File: src/rtl/noc_pkg.sv
// noc_pkg: router-wide constants, allocator state type and round-robin index helper.
package noc_pkg;
   localparam int PORT_NUM = 5;
   localparam int PORT_W   = 3;
   localparam int STAT_W   = 16;
   localparam int PORT_N   = 0;
   localparam int PORT_E   = 1;
   localparam int PORT_S   = 2;
   localparam int PORT_W_  = 3;
   localparam int PORT_L   = 4;
   typedef enum logic {ALLOC_IDLE, ALLOC_LOCKED} alloc_state_e;
   function automatic logic [PORT_W-1:0] wrap_add(logic [PORT_W-1:0] a, int k);
      return PORT_W'((int'(a) + k) % PORT_NUM);
   endfunction
endpackage

File: src/rtl/sw_alloc_if.sv
// sw_alloc_if: request/grant/crossbar bundle between route computation, allocator and crossbar.
// stall_cnt exists only when SW_ALLOC_STATS_EN is defined.
interface sw_alloc_if;
   import noc_pkg::*;
   logic [PORT_NUM-1:0]             req;
   logic [PORT_NUM-1:0][PORT_W-1:0] port;
   logic [PORT_NUM-1:0]             head;
   logic [PORT_NUM-1:0]             tail;
   logic [PORT_NUM-1:0]             ready;
   logic [PORT_NUM-1:0]             grant;
   logic [PORT_NUM-1:0]             valid;
   logic [PORT_NUM-1:0][PORT_W-1:0] sel;
`ifdef SW_ALLOC_STATS_EN
   logic [PORT_NUM-1:0][STAT_W-1:0] stall_cnt;
   modport master (output req, port, head, tail, ready, input grant, valid, sel, stall_cnt);
   modport slave  (input req, port, head, tail, ready, output grant, valid, sel, stall_cnt);
`else
   modport master (output req, port, head, tail, ready, input grant, valid, sel);
   modport slave  (input req, port, head, tail, ready, output grant, valid, sel);
`endif
endinterface

File: src/rtl/sw_alloc_rr_arbiter.sv
// rr_arbiter: PORT_NUM-way round-robin, priority starts at ptr+1 and wraps.
module rr_arbiter
   import noc_pkg::*;
(
   input  logic [PORT_NUM-1:0] req,
   input  logic [PORT_W-1:0]   ptr,
   output logic [PORT_NUM-1:0] gnt,
   output logic [PORT_W-1:0]   idx
);
   // Scan farthest to nearest so the nearest requester overwrites any earlier hit.
   always_comb begin
      gnt = '0;
      idx = '0;
      for (int k = PORT_NUM; k >= 1; k--) begin
         if (req[wrap_add(ptr, k)]) begin
            gnt = PORT_NUM'(1) << wrap_add(ptr, k);
            idx = wrap_add(ptr, k);
         end
      end
   end
endmodule

File: src/rtl/sw_alloc.sv
// sw_alloc: 5-port wormhole switch allocator, per-output round-robin with head-to-tail locking.
// Define SW_ALLOC_STATS_EN to add saturating per-output stall counters.
module sw_alloc
   import noc_pkg::*;
(
   input logic       clk,
   input logic       rst_n,
   sw_alloc_if.slave bus
);
   alloc_state_e        state_q [PORT_NUM];
   alloc_state_e        state_d [PORT_NUM];
   logic [PORT_W-1:0]   owner_q [PORT_NUM];
   logic [PORT_W-1:0]   owner_d [PORT_NUM];
   logic [PORT_W-1:0]   ptr_q   [PORT_NUM];
   logic [PORT_W-1:0]   ptr_d   [PORT_NUM];
   logic [PORT_NUM-1:0] cand    [PORT_NUM];
   logic [PORT_NUM-1:0] agnt    [PORT_NUM];
   logic [PORT_W-1:0]   aidx    [PORT_NUM];
   logic [PORT_W-1:0]   wsel    [PORT_NUM];
   logic [PORT_NUM-1:0] hit, locked, gnt, grant_v;
   logic [PORT_NUM-1:0][PORT_W-1:0] sel_v;
   // Out-of-range port values never match o, so they drop out here.
   always_comb begin
      for (int o = 0; o < PORT_NUM; o++)
         for (int i = 0; i < PORT_NUM; i++)
            cand[o][i] = bus.req[i] & bus.head[i] & (bus.port[i] == PORT_W'(o));
   end
   for (genvar o = 0; o < PORT_NUM; o++) begin : g_arb
      rr_arbiter u_arb (.req(cand[o]), .ptr(ptr_q[o]), .gnt(agnt[o]), .idx(aidx[o]));
   end
   always_comb begin
      grant_v = '0;
      sel_v   = '0;
      for (int o = 0; o < PORT_NUM; o++) begin
         locked[o]  = state_q[o] == ALLOC_LOCKED;
         hit[o]     = bus.req[owner_q[o]] & (bus.port[owner_q[o]] == PORT_W'(o));
         gnt[o]     = rst_n & bus.ready[o] & (locked[o] ? hit[o] : |agnt[o]);
         wsel[o]    = locked[o] ? owner_q[o] : aidx[o];
         sel_v[o]   = (locked[o] | gnt[o]) ? wsel[o] : '0;
         state_d[o] = state_q[o];
         owner_d[o] = owner_q[o];
         ptr_d[o]   = ptr_q[o];
         if (gnt[o]) begin
            state_d[o] = bus.tail[wsel[o]] ? ALLOC_IDLE : ALLOC_LOCKED;
            owner_d[o] = bus.tail[wsel[o]] ? owner_q[o] : wsel[o];
            ptr_d[o]   = bus.tail[wsel[o]] ? wsel[o] : ptr_q[o];
         end
         for (int i = 0; i < PORT_NUM; i++)
            grant_v[i] = grant_v[i] | (gnt[o] & (wsel[o] == PORT_W'(i)));
      end
   end
   assign bus.grant = grant_v;
   assign bus.valid = gnt;
   assign bus.sel   = sel_v;
   always_ff @(posedge clk or negedge rst_n) begin
      if (!rst_n) begin
         for (int o = 0; o < PORT_NUM; o++) begin
            state_q[o] <= ALLOC_IDLE;
            owner_q[o] <= '0;
            ptr_q[o]   <= PORT_W'(PORT_NUM - 1);
         end
      end else begin
         for (int o = 0; o < PORT_NUM; o++) begin
            state_q[o] <= state_d[o];
            owner_q[o] <= owner_d[o];
            ptr_q[o]   <= ptr_d[o];
         end
      end
   end
`ifdef SW_ALLOC_STATS_EN
   logic [STAT_W-1:0] stall_q [PORT_NUM];
   logic [STAT_W-1:0] stall_d [PORT_NUM];
   // A stall is any cycle with an eligible requester (idle head or locked owner) but no grant.
   always_comb begin
      for (int o = 0; o < PORT_NUM; o++)
         stall_d[o] = ((|cand[o] | (locked[o] & hit[o])) & ~gnt[o] & ~&stall_q[o]) ? stall_q[o] + 1'b1 : stall_q[o];
   end
   always_ff @(posedge clk or negedge rst_n) begin
      if (!rst_n) begin
         for (int o = 0; o < PORT_NUM; o++) stall_q[o] <= '0;
      end else begin
         for (int o = 0; o < PORT_NUM; o++) stall_q[o] <= stall_d[o];
      end
   end
   for (genvar o = 0; o < PORT_NUM; o++) begin : g_stat
      assign bus.stall_cnt[o] = stall_q[o];
   end
`endif
endmodule

File: src/flat_wrapper.sv
// flat-port wrapper written by rule: the top's interface ports become plain ports
module sw_alloc_flat import noc_pkg::*;
  (clk, rst_n, bus_req, bus_port, bus_head, bus_tail, bus_ready, bus_grant, bus_valid, bus_sel);
  sw_alloc_if bus_i ();
  input logic clk;
  input logic rst_n;
  input wire logic [$bits(bus_i.req)-1:0] bus_req;
  input wire logic [$bits(bus_i.port)-1:0] bus_port;
  input wire logic [$bits(bus_i.head)-1:0] bus_head;
  input wire logic [$bits(bus_i.tail)-1:0] bus_tail;
  input wire logic [$bits(bus_i.ready)-1:0] bus_ready;
  output wire logic [$bits(bus_i.grant)-1:0] bus_grant;
  output wire logic [$bits(bus_i.valid)-1:0] bus_valid;
  output wire logic [$bits(bus_i.sel)-1:0] bus_sel;
  assign bus_i.req = bus_req;
  assign bus_i.port = bus_port;
  assign bus_i.head = bus_head;
  assign bus_i.tail = bus_tail;
  assign bus_i.ready = bus_ready;
  assign bus_grant = bus_i.grant;
  assign bus_valid = bus_i.valid;
  assign bus_sel = bus_i.sel;
  sw_alloc u_core (.clk(clk), .rst_n(rst_n), .bus(bus_i));
endmodule
File: config.mk
export PLATFORM = ihp-sg13g2
export DESIGN_NAME = sw_alloc_flat
export DESIGN_NICKNAME = d
export VERILOG_FILES = /design/src/rtl/noc_pkg.sv /design/src/rtl/sw_alloc_if.sv /design/src/rtl/sw_alloc_rr_arbiter.sv /design/src/rtl/sw_alloc.sv /design/src/flat_wrapper.sv
export SDC_FILE = /design/constraint.sdc
export NUM_CORES = 1
export LEC_CHECK = 0
export BUFFER_PORTS_ARGS = -buffer_cell sg13g2_buf_1
export CAP_MARGIN = 10
export CORE_MARGIN = 17
export CORE_UTILIZATION = 60
export CTS_CLUSTER_SIZE = 8
export DETAILED_ROUTE_END_ITERATION = 10
export PLACE_DENSITY = 0.84
export SYNTH_ARGS = -nofsm -noshare
export SYNTH_HDL_FRONTEND = slang
export SYNTH_SLANG_ARGS = --single-unit
File: constraint.sdc
create_clock -name clk -period 2.73 [get_ports clk]
set_clock_uncertainty 0.05 [all_clocks]
set_input_delay 0.1365 -clock clk [delete_from_list [all_inputs] [get_ports clk]]
set_output_delay 0.1365 -clock clk [all_outputs]
set_load 0.03 [all_outputs]
==> impl_results.md, run 1 <==
* Crit. End Element: output pin
* Clk pin slew, worst setup/hold paths at around 0.030 ns
* Worst Slack Setup Final at about 0.089 ns
* CTS Root Cell: buf_8
* Cts bufs inserted at 9
* Syn_area_per_cell at 10.88 sq um
* H-tree Lvls at 3
* Via Count at 11088
* RSZ-0062 raised after global routing: yes
* Largest net degree at the start of global routing at 9
* Final nets at ~1400
* Area of the mapped netlist at between 10000 and 15000 sq um
* Register area at between 1500 and 2000 sq um
* Die area at approximately 34000 sq um
* Worst-margin pin slew at about 0.44 ns
* Distinct cells, synth at 34
* Vias per cell at 7.869
* Avg WL per Cell at between 20 and 30 microns
* Routed WL at slightly above 40 mm
* Io pins at 62
* Worst-Skew Late Latency at around 0.18 ns
* Starting Density at 0.6192
* Rel. slew slack at 0.8260
* Final global-route overflow total at 0
* Ys Warns at 1
* Max-slew violations at 0
* Area of the multi-input gates at between 10000 and 15000 sq um
* Drt pass-1 iters at 5
* PwrDens at between 300 and 400 nW/um^2
* Final Hold Fails at 0
* F_max at about 0.38 GHz
* Placed inst area at roughly 14000 sq um
* Final GP Congestion at approximately 0.62
* Worst r2r path cells at 12
* Status: finished, final reports clean
* Clock period minus worst slack at approximately 2.6 ns
* Worst Hold Class: input port to async pin
* Worst r2r src: u_core.ptr_q[12]
* HPWL Detailed at 33.09 mm
* Area leader, netlist: dfrbpq_1
* Tap Count at 0
* Initial drt markers at between 1500 and 2000
* CP startpoint: bus_port[3]
* Max Cap Viol at 0
* Final instance area at approximately 15000 sq um
* Antenna Diode Count at 0
* Total GRT Usage at 0.1562
* DRC errors left at 0
* Reg2reg end: u_core.owner_q[13]
* Pre-CTS WS at slightly below 0.09 ns
* Critical path peak fanout at 8
* Crit path to: bus_grant[1]
* Most frequent cell after synthesis: o21ai_1
* Mapped Cells at 1268
* Cts hold-fix bufs at 0
* Ys flop type: dfrbpq_1
* Filler Cells Inserted at roughly 1200
* Die height at about 190 microns
* Cell Rows at 39
* Peak VDD IR at 7.304 mV
* Top area cells in the synthesized netlist: dfrbpq_1, o21ai_1, nor2_1, a21oi_1, nor3_1
* Leakage at between 0.5 and 0.6 uW
* Vias in the first global route at 9854
* Setup violators final at 0
* Sink Count at 35
* Reg-to-reg slack, setup at ~0.3 ns
* Synth top cells by count: o21ai_1, nor2_1, buf_1, a21oi_1, nand2_1
* Synth Register Bits at 35
* Period Utilization, post-route at 0.9672
* Yosys top cell area share at 0.1242
* Die W at 185.7 microns
* Layout area overhead at 8.322%
* CP Class: input port to output pin
* Routed Antenna Nets at 0
* CTS tree: done
* Register area share after synthesis at 0.1242
* First-pass GRT wire length at ~63 mm
* Port-buffer cells at 61
* CTS max path bufs at 2
* Core area at 22290 sq um
* Initial antenna violation count at 0
* Share of cells above drive strength 1 at 0.04116
* Startpoint Class: input port
* Critical path data arrival time at about 2.5 ns
* Max-fanout violation count at 0
* Mapped Nets at ~1300
* WP data required at approximately 2.5 ns
what timing repair did:
action | CTS | global route
setup buffers | 0 | 19
gates resized for setup | 0 | 19
endpoints found under the setup margin | 0 | 11
area by class of cell:
class / instances / share of cell area
clock buffers: 9 / 0.01420
clock inverters: 5 / 0.001820
inverters: 52 / 0.01942
multi-input cells: 1040 / 0.7149
flip-flops and latches: 35 / 0.1148
repair buffers: 268 / 0.1348
report_power, final:
group | internal [uW] | switching, uW
Combinational | 1460 | 2490
Clock | 248 | 174
Sequential | 974 | 213
sequential cells by signal, summed over array words and instances (netlist names):
name            cells
u_core.ptr_q       15
u_core.locked       5
u_core.owner_q     15
placed cells by master, fill, tap and decap left out, types with 2 or more instances in the layout:
master    Yosys  final
buf_1        93    243
o21ai_1     152    152
nor2_1      133    131
a21oi_1      91     91
nand2_1      90     89
nor3_1       78     76
inv_1        50     53
nand3_1      53     53
nor4_1       53     48
a221oi_1     41     41
a22oi_1      40     40
nand2b_1     36     36
a21o_1       36     36
dfrbpq_1     35     34
nand4_1      33     33
or2_1        30     30
mux2_1       29     29
and2_1       28     28
and3_1       23     23
buf_2        38     22
nor2b_1      20     20
or3_1        18     18
nand3b_1     13     13
mux4_1       12     12
or4_1        10     10
and4_1       10     10
buf_8         3     10
nor3_2        5      7
nor4_2        2      7
inv_2         2      4
nor2_2        0      2
xor2_1        2      2
nand2_2       1      2
buf_4         7      2
critical path, stage by stage:
cell and delay, ns:
buf_1 0.15, or2_1 0.23, buf_1 0.21, o21ai_1 0.09, buf_2 0.11, buf_1 0.09
nand3_1 0.08, nand4_1 0.27, a21o_1 0.17, and2_1 0.08, a221oi_1 0.19, buf_2 0.19
and3_1 0.14, a221oi_1 0.05, nand3_1 0.09, buf_1 0.16
per-layer routing:
metal   track usage  routed length [microns]  vias to the layer above
Metal1            -                        -                     4924
Metal2       0.3781                    16480                     4910
Metal3       0.2405                    17580                     1180
Metal4      0.02189                     6782                       74
Metal5     0.001132                      450                        -
how the worst min path moves through the flow:
stage                      startpoint                 to  slack (ns)  cells past startpoint
global route                    rst_n    u_core.ptr_q[6]        0.30                      1
CTS                      bus_ready[4]  u_core.owner_q[0]        0.26                      5
global placement      u_core.ptr_q[7]    u_core.ptr_q[7]        0.28                      2
floorplan                       rst_n   u_core.locked[0]        0.18                      0
finish                          rst_n    u_core.ptr_q[6]        0.27                      1
detailed placement  u_core.owner_q[4]  u_core.owner_q[4]        0.29                      2
per-stage QoR:
step / setup TNS [ns] / instances / utilization / hold slack, ns / power [uW]
finish: 0 / 1409 / 0.6707 / 0.2707 / 5559
global route: -0.1084 / 1409 / 0.6707 / 0.2957 / 5889
CTS: 0 / 1390 / 0.6591 / 0.2637 / 5318
detailed placement: 0 / 1376 / 0.6484 / 0.2893 / 4867
global placement: 0 / 1376 / 0.6484 / 0.2800 / 4778
floorplan: 0 / 1268 / - / 0.1835 / 3897
cell families (layout without fill, tap and decap cells):
| logic type | after synthesis | in the layout | share of synthesized area |
|---|---|---|---|
| xor+xnor | 2 | 2 | 0.002104 |
| flops | 35 | 35 | 0.1242 |
| buf+inv | 193 | 334 | 0.1071 |
| compound gates | 361 | 361 | 0.2685 |
| simple gates | 636 | 636 | 0.4268 |
| mux | 41 | 41 | 0.07126 |
Power figures use the tool's default switching activity.
==> run 2: changes to the inputs <==
==> constraint.sdc (replaced) <==
create_clock -name clk -period 2.7 [get_ports clk]
set_clock_uncertainty 0.05 [all_clocks]
set_input_delay 0.135 -clock clk [delete_from_list [all_inputs] [get_ports clk]]
set_output_delay 0.135 -clock clk [all_outputs]
set_load 0.03 [all_outputs]
==> run 2 against run 1 <==
Compared with the run above: flip-flop and latch count is the same; highest routed layer unchanged; via count increased by 1.7%; routed wire length is 2.6% higher; sequential power about the same; core utilization is 0.43 points higher; non-clock buffer count up 4; total power up 2.0%; die area did not move; worst setup slack worse by 0.029 ns; register-to-register slack worse by 0.10 ns.
==> impl_results.md, run 2 (synthesis gave the netlist of run 1 again) <==
* Slowest CP cell: a221oi_1
* Port-buffer cells at 61
* Layout Cells excl Fill at approximately 1400
* Status: finished, final reports clean
* Final GP Congestion at just over 0.6
* Share of cells above drive strength 1 at 0.05732
* Largest net degree at the start of global routing at 9
* F_max at 0.3788 GHz
* Worst r2r path cells at 13
* HPWL Detailed at ~33 mm
* Slowest stage delay, CP at 0.24 ns
* Clock period minus worst slack at ~2.6 ns
* Worst r2r src: u_core.ptr_q[0]
* H-tree Lvls at 3
* Final nets at around 1400
* Max-fanout violation count at 0
* CP bufs+invs at 6
* Max Cap Viol at 0
* Io pins at 62
* Final global-route overflow total at 0
* Worst-Skew Late Latency at approximately 0.18 ns
* Worst-margin pin slew at ~0.37 ns
* Die height at ~190 microns
* Total GRT Usage at 0.1558
* Most frequent CP cell: buf_1
* Starting Density at 0.6192
* Pre-CTS WS at 0.02163 ns
* Clk pin slew, worst setup/hold paths at around 0.03 ns
* Via Count at about 11000
* Sink Count at 35
* Setup violators final at 0
* Avg WL per Cell at around 30 microns
* Critical path data arrival time at 2.45 ns
* CP startpoint: bus_head[1]
* Cell Rows at 39
* Die W at roughly 190 microns
* First-pass GRT wire length at 63.76 mm
* Period Utilization, post-route at 0.9776
* Vias per cell at between 7 and 8
* Filler Cells Inserted at 1166
* Final Hold Fails at 0
* Reg-to-reg slack, setup at about 0.20 ns
* CP Class: input port to output pin
* Antenna Diode Count at 0
* Drt pass-1 iters at 5
* Cell Chain, Critical Path: buf_1, nand3b_1, buf_1, buf_1, nor3_1, o21ai_1, a221oi_1, buf_2, nand4_1, and4_1, a221oi_1, or2_2, inv_1, and2_1, or4_1, buf_1
* Routed Antenna Nets at 0
* Tap Count at 0
* Initial drt markers at about 1500
* Reg2reg end: u_core.owner_q[1]
* Max-slew violations at 0
* Rel. slew slack at 0.8533
* Critical path peak fanout at 6
* Worst Hold Class: input port to async pin
* CTS Root Cell: buf_8
* Most frequent cells in the layout: buf_1, o21ai_1, nor2_1, a21oi_1, nand2_1
* Vias in the first global route at a little under 10000
* Commonest non-fill, non-tap cell in the layout: buf_1
* CTS tree: done
* Die area at 34470 sq um
* Worst Slack Setup Final at approximately 0.06 ns
* Routed WL at 42.37 mm
* Hold slack at between 0.15 and 0.2 ns
* Crit. End Element: output pin
* WP data required at 2.52 ns
* Cts bufs inserted at 9
* DRC errors left at 0
* CTS max path bufs at 2
* PwrDens at roughly 380 nW/um^2
* Startpoint Class: input port
* Layout area overhead at 9.018%
* Peak VDD IR at 6.193 mV
* Cell count after placement at 1371
* TNS Setup at 0 ns
* Leakage at 0.5273 uW
* Initial antenna violation count at 0
* Core area at 22290 sq um
* Cell family with most CP delay: simple AND/OR/NAND/NOR gates
==> run 2: cell types whose count changed in the layout (fill, tap and decap cells not counted), moves of 3 or more <==
cell | before | now
buf_2 | 22 | 29
inv_1 | 53 | 50
or2_1 | 30 | 27
nor4_2 | 7 | 10
or2_2 | 0 | 3
nor4_1 | 48 | 45
inv_2 | 4 | 7
==> run 2: routing by layer <==
layer,share of wire,wire length (microns),track usage,up-vias
Metal4,0.16,6810,0.01788,84
Metal3,0.43,18300,0.2425,1223
Metal1,-,-,-,4947
Metal5,0.012,490,0.0004116,-
Metal2,0.40,16780,0.3788,5017
==> run 2: power by group <==
part / internal (uW) / switching (uW)
clock: 251 / 188
sequential: 986 / 223
combinational: 1470 / 2550
total: 2700 / 2960
==> run 2: worst max-delay path by stage <==
stage	to	slack (ns)	cells past startpoint
floorplan	bus_grant[1]	0.49	14
global placement	bus_grant[2]	0.13	15
detailed placement	u_core.owner_q[13]	0.02	14
CTS	bus_grant[4]	0.04	13
global route	bus_grant[1]	-0.05	12
finish	bus_grant[4]	0.06	16
==> run 2: worst reg2reg max path, stage by stage, from the launching register on <==
cell      delay [ns]
dfrbpq_1        0.25
buf_2           0.15
buf_1           0.15
or2_1           0.12
or4_1           0.09
and3_1          0.16
nand3_1         0.17
buf_1           0.14
nand2b_1        0.18
a22oi_1         0.19
buf_1           0.19
mux2_1          0.26
and3_1          0.14
o21ai_1         0.11
==> run 2: repair_timing <==
item	CTS	global route
resized for setup	0	41
setup buffers	0	28
hold buffers	0	0
setup endpoints to repair	0	19
==> run 2: final cells by class <==
| cell class | instances | area (sq um) | share of cell area |
|---|---|---|---|
| Multi-Input combinational cell | 1040 | 10750 | 0.7146 |
| Clock inverter | 5 | 27.22 | 0.001809 |
| Inverter | 52 | 295.7 | 0.01966 |
| Clock buffer | 9 | 212.3 | 0.01411 |
| Timing Repair Buffer | 272 | 2041 | 0.1357 |
| Sequential cell | 35 | 1718 | 0.1142 |
==> run 2: through the flow <==
step	cell area, sq um	power [uW]	util
finish	15050	5668	0.6751
global route	15050	5979	0.6751
CTS	14650	5369	0.6575
detailed placement	14420	4909	0.6467
global placement	14420	4818	0.6467
floorplan	13800	3940	-
==> run 3: changes to the inputs <==
--- a/config.mk
+++ b/config.mk
@@ -5,13 +5,14 @@
 export SDC_FILE = /design/constraint.sdc
 export NUM_CORES = 1
 export LEC_CHECK = 0
+export ABC_AREA = 1
 export BUFFER_PORTS_ARGS = -buffer_cell sg13g2_buf_1
 export CAP_MARGIN = 10
 export CORE_MARGIN = 17
 export CORE_UTILIZATION = 60
 export CTS_CLUSTER_SIZE = 8
 export DETAILED_ROUTE_END_ITERATION = 10
-export PLACE_DENSITY = 0.84
+export PLACE_DENSITY = 0.8
 export SYNTH_ARGS = -nofsm -noshare
 export SYNTH_HDL_FRONTEND = slang
 export SYNTH_SLANG_ARGS = --single-unit
==> constraint.sdc (replaced) <==
create_clock -name clk -period 3.25 [get_ports clk]
set_clock_uncertainty 0.05 [all_clocks]
set_input_delay 0.1625 -clock clk [delete_from_list [all_inputs] [get_ports clk]]
set_output_delay 0.1625 -clock clk [all_outputs]
set_load 0.03 [all_outputs]
==> run 3 against run 2 <==
Compared with the run above: die area fell by 19%; highest routed layer unchanged; clock power fell by 50%; routed wire length is 44% lower; critical path depth up 4; synthesized cell count is 14% lower; total power decreased by 16%; synthesized area fell by 24%; sequential power shrank 17%; count of clock-buffer cells in the layout stayed put; sequential share of layout area increased by 4.4 points; hold slack lost 0.013 ns.
==> impl_results.md, run 3 <==
* Status: finished, final reports clean
* Critical path data arrival time at 2.44 ns
* Most frequent cells in the layout: nand2_1, inv_1, nor2_1, nand3_1, nand2_2
* Final Hold Fails at 0
* HPWL Detailed at between 15 and 20 mm
* Cell family with most CP delay: simple AND/OR/NAND/NOR gates
* Final GP Congestion at around 0.53
* Ys flop type: dfrbpq_1
* Via Count at ~6900
* CTS max path bufs at 2
* Worst Hold Class: input port to flip-flop
* Mapped Nets at 1127
* Period Utilization, post-route at 0.8154
* CP bufs+invs at 2
* Slowest CP cell: dfrbpq_1
* Setup bufs post-CTS at 0
* F_max at between 0.3 and 0.4 GHz
* Vias per cell at slightly above 6
* Routed WL at 23.56 mm
* Share of cells above drive strength 1 at 0.1282
* Worst-Skew Late Latency at ~0.23 ns
* Worst r2r src: u_core.ptr_q[12]
* Cts hold-fix bufs at 0
* Synth Register Bits at 35
* Resized Gates After CTS at 0
* Register area share after synthesis at 0.1624
* Critical path peak fanout at 8
* Crit. End Element: output pin
* Area of the mapped netlist at approximately 11000 sq um
* Layout area overhead at 2.440%
* Hold slack at 0.1832 ns
* DRC errors left at 0
* Cell Rows at 34
* Initial drt markers at between 500 and 600
* Slowest stage delay, CP at 0.25 ns
* CP Class: flip-flop to output pin
* Port-buffer cells at 61
* Distinct cells, synth at 34
* Worst-margin pin slew at approximately 0.31 ns
* Initial antenna violation count at 0
* Final global-route overflow total at 0
* RSZ-0062 raised after global routing: no
* Max-fanout violation count at 0
* WP data required at between 3 and 4 ns
* Reg-to-reg slack, setup at just under 0.9 ns
* Core area at ~17000 sq um
* Filler Cells Inserted at 1032
* Tap Count at 0
* PwrDens at between 400 and 500 nW/um^2
* Cts bufs inserted at 9
* Register area at ~1700 sq um
* Vias in the first global route at about 6600
* Clk pin slew, worst setup/hold paths at approximately 0.040 ns
* First-pass GRT wire length at 37.84 mm
* TNS Setup at 0 ns
* Cell Chain, Critical Path: nor2_2, nor2_2, nor2_2, inv_4, nand2_2, nor2_2, o21ai_1, nand2_2, nand2_2, nor2_2, nand2_2, and3_1, o21ai_1, o21ai_1, a21oi_2, nand2_1, nor3_1, nor2_1, nand2b_1, buf_1
* Starting Density at 0.6224
* Avg WL per Cell at 20.69 microns
* CP startpoint: u_core.ptr_q[6]
* Sink Count at 35
* Rel. slew slack at 0.8749
* Commonest non-fill, non-tap cell in the layout: nand2_1
* Area of the multi-input gates at around 7500 sq um
* Die height at around 170 microns
* Peak VDD IR at about 16 mV
* Clock period minus worst slack at roughly 2.6 ns
* Die W at around 170 microns
* CTS tree: done
* Area leader, netlist: nand2_1
* Layout Cells excl Fill at approximately 1100
* Antenna Diode Count at 0
* Most frequent CP cell: nor2_2
* Die area at roughly 28000 sq um
* Setup violators final at 0
* CTS Root Cell: buf_4
* Total GRT Usage at 0.1136
* Top area cells in the synthesized netlist: nand2_1, dfrbpq_1, nor2_1, nand3_1, nand2_2
* Post-layout power at about 4700 uW
* Final nets at ~1200
* Largest net degree at the start of global routing at 9
* Most frequent cell after synthesis: nand2_1
* H-tree Lvls at 3
* Synth top cells by count: nand2_1, inv_1, nor2_1, nand3_1, nand2_2
* Mapped Cells at roughly 1100
* Startpoint Class: flip-flop
* Max-slew violations at 0
* Yosys top cell area share at 0.1842
* Drt pass-1 iters at 5
* Io pins at 62
* Ys Warns at 1
* Hold_sp: bus_ready[3]
* Cell count after placement at between 1000 and 1500
* Syn_area_per_cell at 9.686 sq um
* Routed Antenna Nets at 0
* Max Cap Viol at 0
* Leakage at just over 0.4 uW
==> run 3: cell type report <==
type	instances	area share
multi-input combinational	859	0.6947
clock inverter	5	0.002516
sequential	35	0.1585
timing repair buffer	73	0.04899
inverter	158	0.08321
clock buffer	9	0.01208
==> run 3: worst register-to-register path, stage delays in order (launching register included) <==
cell	delay, ns
dfrbpq_1	0.22
nand2_2	0.12
inv_1	0.05
nor2_1	0.06
nor2_1	0.09
inv_2	0.06
nand2_2	0.05
a21oi_1	0.07
o21ai_1	0.07
nand2_1	0.12
nor2b_2	0.07
inv_1	0.06
nor2_1	0.06
nand2_1	0.06
nand2_1	0.05
nand2b_2	0.05
a21oi_2	0.16
inv_2	0.08
nand2_1	0.06
nor2_1	0.04
nor2_1	0.06
nand2_1	0.06
nand2_1	0.06
nand3_1	0.24
o21ai_1	0.14
==> run 3: routing by layer <==
metal,track usage,wire length [microns],up-vias
Metal3,0.1785,10620,264
Metal4,0.002298,1517,4
Metal2,0.2873,11410,3103
Metal1,-,-,3552
Metal5,0,20,-
==> run 3: worst paths after layout <==
path / to / cells after the start
max in group asynchronous: u_core.owner_q[2] / 3
worst min-delay path: u_core.owner_q[4] / 5
worst min register to register: u_core.owner_q[5] / 2
min in group asynchronous: u_core.ptr_q[12] / 1
worst max register to register: u_core.owner_q[12] / 24
worst max-delay path: bus_grant[3] / 20
==> run 3: kinds of logic (layout without fill, tap and decap cells) <==
| kind of cell | Yosys count | count (layout) | synth area share |
|---|---|---|---|
| xor gates and xnor gates | 5 | 5 | 0.006874 |
| DFF | 35 | 35 | 0.1624 |
| muxes | 1 | 1 | 0.001719 |
| and+or+nand+nor | 705 | 705 | 0.5676 |
| buffers and inverters | 196 | 245 | 0.1260 |
| AOI/OAI and AO/OA | 148 | 148 | 0.1354 |
==> run 3: metrics by stage <==
step                  util  instance area [sq um]  setup slack [ns]
floorplan                -                  10560             1.115
global placement    0.6282                  10660            0.7984
detailed placement  0.6282                  10660            0.7820
CTS                 0.6375                  10820            0.6214
global route        0.6375                  10820            0.3389
finish              0.6375                  10820            0.6001
==> run 3: power breakdown <==
group | switching, uW | internal (uW)
Combinational | 2380 | 1150
Clock | 112 | 106
Sequential | 169 | 832
